===== src/rtl/echo_pipe.sv =====
// echo_pipe: registered, mode-selectable echo path from the digital input bus
// to the analog output pins (pass, programmable delay, sample-and-hold, invert).
module echo_pipe #(
  parameter int IN_WIDTH  = 12,
  parameter int OUT_WIDTH = 6,
  parameter int DEPTH     = 8,
  parameter int CNT_WIDTH = 16
) (
  input  logic                     clk,
  input  logic                     rst,
  input  logic [IN_WIDTH-1:0]      digital,
  input  logic                     in_valid,
  input  logic [1:0]               mode,
  input  logic [$clog2(DEPTH)-1:0] delay_sel,
  output logic [OUT_WIDTH-1:0]     analog,
  output logic                     out_valid,
  output logic [CNT_WIDTH-1:0]     count
);

  typedef enum logic [1:0] {
    MODE_PASS   = 2'b00,
    MODE_DELAY  = 2'b01,
    MODE_HOLD   = 2'b10,
    MODE_INVERT = 2'b11
  } mode_e;

  // Parameter legality is checked while elaborating.
  if (OUT_WIDTH > IN_WIDTH) begin : g_bad_width
    $error("echo_pipe: OUT_WIDTH (%0d) exceeds IN_WIDTH (%0d)", OUT_WIDTH, IN_WIDTH);
  end
  if (DEPTH < 2 || (DEPTH & (DEPTH - 1)) != 0) begin : g_bad_depth
    $error("echo_pipe: DEPTH (%0d) must be a power of two >= 2", DEPTH);
  end

  mode_e                 w_mode;
  logic [OUT_WIDTH-1:0]  w_sample;
  logic [OUT_WIDTH-1:0]  w_analog_nxt;
  logic                  w_valid_nxt;

  logic [OUT_WIDTH-1:0]  r_stage_data  [DEPTH];
  logic                  r_stage_valid [DEPTH];
  logic [OUT_WIDTH-1:0]  r_hold;
  logic                  r_hold_seen;
  logic [OUT_WIDTH-1:0]  r_analog;
  logic                  r_out_valid;
  logic [CNT_WIDTH-1:0]  r_count;

  assign w_mode   = mode_e'(mode);
  // Only the low OUT_WIDTH bits are carried; the rest are dropped without rounding.
  assign w_sample = digital[OUT_WIDTH-1:0];

  if (IN_WIDTH > OUT_WIDTH) begin : g_drop_upper
    logic w_unused_upper;
    assign w_unused_upper = ^digital[IN_WIDTH-1:OUT_WIDTH];
  end

  // Select the next output sample according to the active mode.
  always_comb begin
    w_analog_nxt = r_analog;
    w_valid_nxt  = r_out_valid;
    unique case (w_mode)
      MODE_PASS: begin
        w_analog_nxt = w_sample;
        w_valid_nxt  = in_valid;
      end
      MODE_DELAY: begin
        w_analog_nxt = r_stage_data[delay_sel];
        w_valid_nxt  = r_stage_valid[delay_sel];
      end
      MODE_HOLD: begin
        w_analog_nxt = r_hold;
        w_valid_nxt  = r_hold_seen;
      end
      MODE_INVERT: begin
        w_analog_nxt = ~w_sample;
        w_valid_nxt  = in_valid;
      end
      default: ;
    endcase
  end

  // Delay line shifts every cycle in every mode; bubbles travel as valid=0.
  always_ff @(posedge clk) begin
    if (rst) begin
      for (int unsigned k = 0; k < DEPTH; k++) begin
        r_stage_data[k]  <= '0;
        r_stage_valid[k] <= 1'b0;
      end
    end else begin
      r_stage_data[0]  <= w_sample;
      r_stage_valid[0] <= in_valid;
      for (int unsigned k = 1; k < DEPTH; k++) begin
        r_stage_data[k]  <= r_stage_data[k-1];
        r_stage_valid[k] <= r_stage_valid[k-1];
      end
    end
  end

  // Hold register captures only on accepted samples while in hold mode.
  always_ff @(posedge clk) begin
    if (rst) begin
      r_hold      <= '0;
      r_hold_seen <= 1'b0;
    end else if (w_mode == MODE_HOLD && in_valid) begin
      r_hold      <= w_sample;
      r_hold_seen <= 1'b1;
    end
  end

  // Output register.
  always_ff @(posedge clk) begin
    if (rst) begin
      r_analog    <= '0;
      r_out_valid <= 1'b0;
    end else begin
      r_analog    <= w_analog_nxt;
      r_out_valid <= w_valid_nxt;
    end
  end

  // Saturating count of accepted samples.
  always_ff @(posedge clk) begin
    if (rst) begin
      r_count <= '0;
    end else if (in_valid && r_count != '1) begin
      r_count <= r_count + 1'b1;
    end
  end

  assign analog    = r_analog;
  assign out_valid = r_out_valid;
  assign count     = r_count;

endmodule


===== config.mk =====
export PLATFORM = ihp-sg13g2
export DESIGN_NAME = echo_pipe
export DESIGN_NICKNAME = d
export VERILOG_FILES = /design/src/rtl/echo_pipe.sv
export SDC_FILE = /design/constraint.sdc
export NUM_CORES = 1
export LEC_CHECK = 0
export BUFFER_PORTS_ARGS = -buffer_cell sg13g2_buf_4
export CAP_MARGIN = 20
export CORE_ASPECT_RATIO = 0.7
export CORE_UTILIZATION = 55
export CTS_CLUSTER_DIAMETER = 80
export DETAILED_ROUTE_END_ITERATION = 8
export PLACE_DENSITY = 0.78
export SLEW_MARGIN = 20
export SYNTH_ARGS = -nofsm -noshare
export SYNTH_HDL_FRONTEND = slang
export SYNTH_SLANG_ARGS = --single-unit

===== constraint.sdc =====
create_clock -name clk -period 2.24 [get_ports clk]
set_input_delay 0.112 -clock clk [delete_from_list [all_inputs] [get_ports clk]]
set_output_delay 0.112 -clock clk [all_outputs]
set_load 0.01 [all_outputs]

==> results of run 1 <==
kinds of logic (layout without fill, tap and decap cells):
kind of cell,after synthesis,after routing,synth area share
and+or+nand+nor,161,161,0.211
DFF,86,86,0.608
AOI/OAI and AO/OA,42,42,0.0558
buffers and inverters,29,101,0.0317
muxes,20,20,0.0927
other,1,86,0.00105
state kept, by name (all words and copies together), names as in the netlist:
register       cells
count             16
r_hold             6
r_stage_data      48
r_hold_seen        1
analog             6
out_valid          1
r_stage_valid      8
final cells by class:
| cell class | count | area (um^2) |
|---|---|---|
| clock buffer | 17 | 392 |
| clock inverter | 10 | 54.4 |
| fill | 527 | 3480 |
| inverter | 10 | 54.4 |
| multi-input combinational | 223 | 2490 |
| sequential | 86 | 4210 |
| tie | 86 | 624 |
| timing repair buffer | 64 | 798 |
critical path, cell delays in order:
cell	delay (ns)
dlygate4sd3_1	0.36
buf_4	0.11
buf_1	0.17
buf_1	0.19
buf_1	0.19
buf_1	0.17
a21oi_1	0.06
o21ai_1	0.05
nand3_1	0.11
final timing paths:
check	start	to	depth (start not counted)
max reg2reg	count[7]	count[14]	4
min reg2reg	r_stage_data[4][2]	r_stage_data[5][2]	1
min	mode[0]	out_valid	3
max	rst	analog[0]	9
timing repair:
action,CTS,global route
hold endpoints to repair,14,0
setup endpoints to repair,0,0
hold buffers,8,0
report_power, final:
group	internal, mW	switching (mW)
registers	2.11	0.0112
clock network	0.552	0.390
logic	0.0837	0.0800
synth_stat cells (all sizes together):
cell type and number:
mux2 6, inv 10, nor3 10, dfrbpq 86, o21ai 11, or3 1, and4 2, nand3 12
a22oi 1, nand4 4, or2 1, nor4 6, mux4 14, a21o 1, and2 2, nand2b 14
nand2 30, buf 19, tiehi 1, a21oi 29, nor2b 60, and3 1, nor2 18
layer usage:
layer | vias up | share of wire
Metal1 | 1452 | -
Metal2 | 1166 | 0.57
Metal4 | 0 | 0.011
Metal3 | 28 | 0.42
Metal5 | - | 0
through the flow:
step | total power [mW] | setup slack (ns) | hold slack (ns)
2_1_floorplan | 2.25 | 1.18 | 0.202
3_3_place_gp | 2.30 | 0.954 | 0.260
3_5_place_dp | 2.30 | 0.948 | 0.260
4_1_cts | 3.25 | 0.925 | 0.0642
5_1_grt | 3.33 | 0.831 | 0.0561
6_report | 3.23 | 0.916 | 0.0652
==> run metrics, run 1 <==
setup bufs post-CTS 0; CTS tree done; Crit. End Element flop; core area 12100 um^2; Required @ worst endpoint 2.44 ns; Power Density 374 nW/um^2; post-route minimum period 1.32 ns; DRT antenna net count 0; Final Hold Vio Count 0; Seq cells post-synth 86; Num Clock Sinks 86; CTS H-tree lvls 4; crit path kind in -> reg; placed cell count 461; FP Rows 24; Ant. Diodes 0; vias in the first global route 2649; Max Fanout on Critical Path 8; cell type with the largest total area after synthesis dfrbpq_1; final core occ 0.713; gpl congestion 0.459; Seq/Total Area, Yosys 0.608; Max Root-Sink Buffers 2; first-pass GRT wire length 17200 um; HPWL after DPL 8050 um; max-slew violation count 0; wl on Metal2 6070 um; Unique masters post-synth 28; Clock Latency Late Sink 0.33 ns; synthesis-to-layout area growth 24.5%; Die Area 21800 um^2; I/O pin count 43; Fmax achieved 756 MHz; Final nets 508; router iterations before antenna repair 5; max-fanout violation count 1; initial antenna violation count 0; Die Wd 169 um; Worst IR Drop VDD 0.00241 V; Hold Path Class in -> reg; Post-Route WL 10700 um; Setup violations, final 0; post-route clock period utilization 0.591; Synth top area share 0.608; Buffers on Ports 36; Setup TNS 0 ns; worst clock skew 0.00221 ns; clock slew at reported path FFs 0.03 ns; tap cells 0; largest net degree at the start of global routing 17; status finished with violations; Metal3 usage in global routing 0.110; post-layout instance area 8630 um^2; CTS root buffer buf_4; grt Metal2 use 0.184; CP arrival 1.53 ns; Worst setup SP type input pin; failing checks fanout limit; Gate Count Post-Synth 339; placed instance area 8050 um^2; YS warnings 1; most frequent cells in the layout dfrbpq_1 (86), tiehi (86), nor2b_1 (60); vias per cell 5.33; post_cts resized 0; Die Height 129 um; GR Layer Usage Metal4 0; first-iteration detailed-routing DRC count 88; Post-route DRC 0; RSZ-0062 raised after global routing false; Metal4 WL post-DR 117 um; maxcap violations 0; WL per Instance 21.5 um; Initial Util 0.573; layout cell share with drive strength beyond 1 0.119; final non-filler cell total 496; Worst-Margin Slew 0.436 ns; grt ovf 0; DR WL Metal3 4470 um; syn_area_per_cell 20.4 um^2; Total GRT Usage 0.0710; leakage power 271 nW; Post-Syn Area 6930 um^2; cts bufs inserted 17; via count 2646; R2R Setup Slk 1.00 ns; synth top area cells dfrbpq_1 (61%), nor2b_1 (7.9%), mux4_1 (7.7%); Worst slew margin 0.826; busiest metal layer after global routing Metal2
Power figures use the tool's default switching activity.
==> inputs of run 2 (changes only) <==
==> constraint.sdc (replaced) <==
create_clock -name clk -period 1.3 [get_ports clk]
set_input_delay 0.065 -clock clk [delete_from_list [all_inputs] [get_ports clk]]
set_output_delay 0.065 -clock clk [all_outputs]
set_load 0.01 [all_outputs]
==> run metrics, run 2 (synthesis results as in run 1) <==
placed cell count 466; leakage power 267 nW; synthesis-to-layout area growth 25.4%; worst clock skew 0.00474 ns; max-slew violation count 0; via count 2664; Ant. Diodes 0; max-fanout violation count 1; vias in the first global route 2816; Biggest register r_stage_data; DRT antenna net count 0; final non-filler cell total 502; initial antenna violation count 0; tap cells 0; max FFs per register 48; post_cts resized 0; crit path kind reg -> reg; Worst-Margin Slew 0.307 ns; Worst slew margin 0.877; Fmax achieved 862 MHz; Num Clock Sinks 86; CTS tree done; largest net degree at the start of global routing 17; Post-Route WL 10700 um; Buffers on Ports 36; failing checks fanout limit; Total GRT Usage 0.0733; router iterations before antenna repair 4; Die Wd 169 um; setup bufs post-CTS 0; grt ovf 0; layout cell share with drive strength beyond 1 0.122; Hold Path Class in -> reg; status finished with violations; FP Rows 24; post-route minimum period 1.16 ns; HPWL after DPL 8050 um; Worst setup SP type flop; Worst IR Drop VDD 0.00500 V; Max Fanout on Critical Path 6; first-iteration detailed-routing DRC count 77; Required @ worst endpoint 1.52 ns; Die Area 21800 um^2; CTS H-tree lvls 4; Final nets 514; WL per Instance 21.3 um; first-pass GRT wire length 17800 um; CP arrival 1.38 ns; Clock Latency Late Sink 0.34 ns; Post-route DRC 0; # hold bufs at CTS 9; final core occ 0.718; Crit. End Element flop; # fillers 534; RSZ-0062 raised after global routing false; maxcap violations 0; CTS root buffer buf_4; Die Height 129 um; core area 12100 um^2; Initial Util 0.573; I/O pin count 43; Final Hold Vio Count 0; Setup TNS 0 ns; gpl congestion 0.460; R2R Setup Slk 0.14 ns; vias per cell 5.31; cts bufs inserted 17; Setup violations, final 0; clock slew at reported path FFs 0.03 ns; Power, Total 5.59 mW; Power Density 643 nW/um^2; post-route clock period utilization 0.892; most frequent cells in the layout dfrbpq_1 (86), tiehi (86), nor2b_1 (60); Max Root-Sink Buffers 2
## run 2: cell count changes in the layout (fill, tap and decap cells not counted)
cell,previous run,this run
buf_2,0,1
buf_1,20,23
buf_4,37,38
dlygate4sd3_1,8,9
## run 2: per-stage QoR
stage | hold WS [ns] | area [um^2] | worst slack [ns]
after floorplan | 0.155 | 7550 | 0.238
after global placement | 0.226 | 8100 | 0.206
after detailed placement | 0.229 | 8100 | 0.165
after CTS | 0.0256 | 8690 | 0.156
after global routing | 0.0246 | 8690 | 0.0363
final | 0.0263 | 8690 | 0.140
## run 2: worst paths after layout
path / from / endpoint / cells past startpoint
worst max-delay path: count[7] / count[14] / 5
worst min-delay path: delay_sel[1] / analog[3] / 4
worst max register to register: count[7] / count[14] / 5
worst min register to register: r_stage_data[6][1] / r_stage_data[7][1] / 1
## run 2: report_power, final
group / switching (mW) / internal (mW)
combinational: 0.138 / 0.147
sequential: 0.0197 / 3.64
clock: 0.687 / 0.952
total: 0.845 / 4.74
## run 2: final cells by class
type / instances / area, um^2 / area share
clock buffer: 17 / 392 / 0.0451
timing repair buffer: 70 / 860 / 0.0990
multi-input combinational: 223 / 2490 / 0.287
inverter: 10 / 54.4 / 0.00626
tie: 86 / 624 / 0.0718
sequential: 86 / 4210 / 0.485
clock inverter: 10 / 54.4 / 0.00626
## run 2: critical path: stages (launching register included)
cell	delay (ns)
dfrbpq_1	0.24
nand3_1	0.08
buf_1	0.15
nor4_2	0.30
and4_1	0.22
nor3_1	0.04
## run 2: per-layer routing
| layer | global-route usage | wire length [um] | vias up |
|---|---|---|---|
| Metal2 | 0.198 | 6010 | 1147 |
| Metal4 | 0 | 177 | 2 |
| Metal1 | - | - | 1470 |
| Metal3 | 0.108 | 4480 | 45 |
| Metal5 | 0 | 7 | - |
==> inputs of run 3 (changes only) <==
--- a/config.mk
+++ b/config.mk
@@ -5,12 +5,13 @@
 export SDC_FILE = /design/constraint.sdc
 export NUM_CORES = 1
 export LEC_CHECK = 0
-export BUFFER_PORTS_ARGS = -buffer_cell sg13g2_buf_4
+export BUFFER_PORTS_ARGS = -buffer_cell sg13g2_buf_2
 export CAP_MARGIN = 20
 export CORE_ASPECT_RATIO = 0.7
 export CORE_UTILIZATION = 55
 export CTS_CLUSTER_DIAMETER = 80
 export DETAILED_ROUTE_END_ITERATION = 8
+export GPL_TIMING_DRIVEN = 0
 export PLACE_DENSITY = 0.78
 export SLEW_MARGIN = 20
 export SYNTH_ARGS = -nofsm -noshare
==> run metrics, run 3 (synthesis results as in run 1) <==
Setup violations, final 0; CTS tree done; RSZ-0062 raised after global routing false; worst r2r src count[7]; Net Sw Frac 0.153; worst clock skew 0.00272 ns; first-pass GRT wire length 18500 um; Max Root-Sink Buffers 2; Final Hold Vio Count 0; I/O pin count 43; Post-route DRC 0; Biggest register r_stage_data; status finished with violations; P_sw 0.854 mW; Final nets 517; synthesis-to-layout area growth 22.8%; Die Height 129 um; DRT antenna net count 0; RR Endpoint count[10]; most frequent cells in the layout dfrbpq_1 (86), tiehi (86), nor2b_1 (60); HPWL after DPL 8940 um; layout cell share with drive strength beyond 1 0.117; maxcap violations 0; Initial Util 0.573; post-route minimum period 1.23 ns; tap cells 0; Buffers on Ports 31; Fmax achieved 810 MHz; Metal4 WL post-DR 134 um; Worst-Margin Slew 0.492 ns; Clock power frac 0.294; CTS root buffer buf_4; Die Wd 169 um; clock slew at reported path FFs 0.04 ns; Power Density 656 nW/um^2; grt ovf 0; placed instance area 7940 um^2; post-route clock period utilization 0.949; first-iteration detailed-routing DRC count 130; initial antenna violation count 0; Total GRT Usage 0.0778; Crit. End Element flop; Worst setup SP type input pin; gpl congestion 0.460; Max Fanout on Critical Path 8; R2R Setup Slk 0.11 ns; Worst IR Drop VDD 0.00773 V; crit path to count[12]; WL per Instance 23.4 um; cts bufs inserted 17; vias in the first global route 2807; router iterations before antenna repair 4; wl on Metal2 6520 um; max-fanout violation count 1; FF-to-FF path depth 5; crit path launch in_valid; max-slew violation count 0; Hold Path Class in -> reg; P_int 4.73 mW; Num Clock Sinks 86; Ant. Diodes 0; Setup TNS 0 ns; Required @ worst endpoint 1.52 ns; failing checks fanout limit; CP arrival 1.46 ns; Reg power frac 0.656; Clock Latency Late Sink 0.34 ns; Logic pwr share 0.050; Die Area 21800 um^2; core area 12100 um^2; vias per cell 5.40; FP Rows 24; via count 2729; CTS H-tree lvls 4; largest net degree at the start of global routing 17; DR WL Metal3 5170 um; post-layout instance area 8510 um^2; Post-Route WL 11800 um; Worst slew margin 0.804; max FFs per register 48; crit path kind in -> reg; leakage power 269 nW
==> run 3: cell count changes in the layout (fill, tap and decap cells not counted) <==
cell / delta
buf_4: -35
buf_1: +7
dlygate4sd3_1: -2
buf_2: +32
buf_8: +1
==> run 3: final cells by class <==
| cell class | instances | area [um^2] |
|---|---|---|
| Sequential cell | 86 | 4210 |
| Buffer | 19 | 165 |
| Clock buffer | 17 | 392 |
| Multi-Input combinational cell | 223 | 2490 |
| Timing Repair Buffer | 54 | 519 |
| Clock inverter | 10 | 54.4 |
| Tie cell | 86 | 624 |
| Inverter | 10 | 54.4 |
| Fill cell | 559 | 3590 |
==> run 3: power groups by stage <==
| stage | sequential [mW] | combinational, mW | clock, mW |
|---|---|---|---|
| 2_1_floorplan | 3.70 | 0.179 | 0 |
| 3_3_place_gp | 3.70 | 0.243 | 0 |
| 3_5_place_dp | 3.70 | 0.263 | 0 |
| 4_1_cts | 3.66 | 0.277 | 1.66 |
| 5_1_grt | 3.66 | 0.308 | 1.77 |
| 6_report | 3.66 | 0.281 | 1.64 |
==> run 3: stage by stage <==
stage,setup WS (ns),std cells,hold slack [ns],util,total power [mW]
floorplan,0.238,424,0.155,-,3.88
CTS,0.0447,504,0.0240,0.702,5.60
finish,0.0662,505,0.0353,0.703,5.58
global route,0.0320,505,0.0360,0.703,5.74
detailed placement,-0.0289,470,0.261,0.656,3.96
global placement,0.116,455,0.241,0.647,3.94
==> run 3: worst min path at each step <==
stage	start	cells after the start	to	slack [ns]
after floorplan	digital[0]	1	r_stage_data[0][0]	0.16
after global placement	in_valid	2	r_stage_valid[0]	0.24
after detailed placement	digital[2]	2	r_stage_data[0][2]	0.26
after CTS	rst	4	analog[5]	0.02
after global routing	rst	4	analog[5]	0.04
final	rst	4	analog[5]	0.04
==> run 3: worst max-delay path: stages <==
cell,delay [ns]
dlygate4sd3_1,0.37
buf_8,0.08
buf_1,0.16
nand4_1,0.14
or2_1,0.12
buf_2,0.12
nor4_1,0.19
mux2_1,0.20
==> run 3: metal layers <==
metal   up-vias  track usage  share of wire
Metal1     1473            -              -
Metal2     1210        0.198           0.55
Metal3       44        0.123           0.44
Metal4        2            0          0.011
Metal5        -            0        0.00042
==> run 3: timing repair <==
item	in CTS	in global routing
endpoints found under the setup margin	0	15
resized for setup	0	0
hold buffers	7	0
endpoints found under the hold margin	14	0
setup buffers	0	1
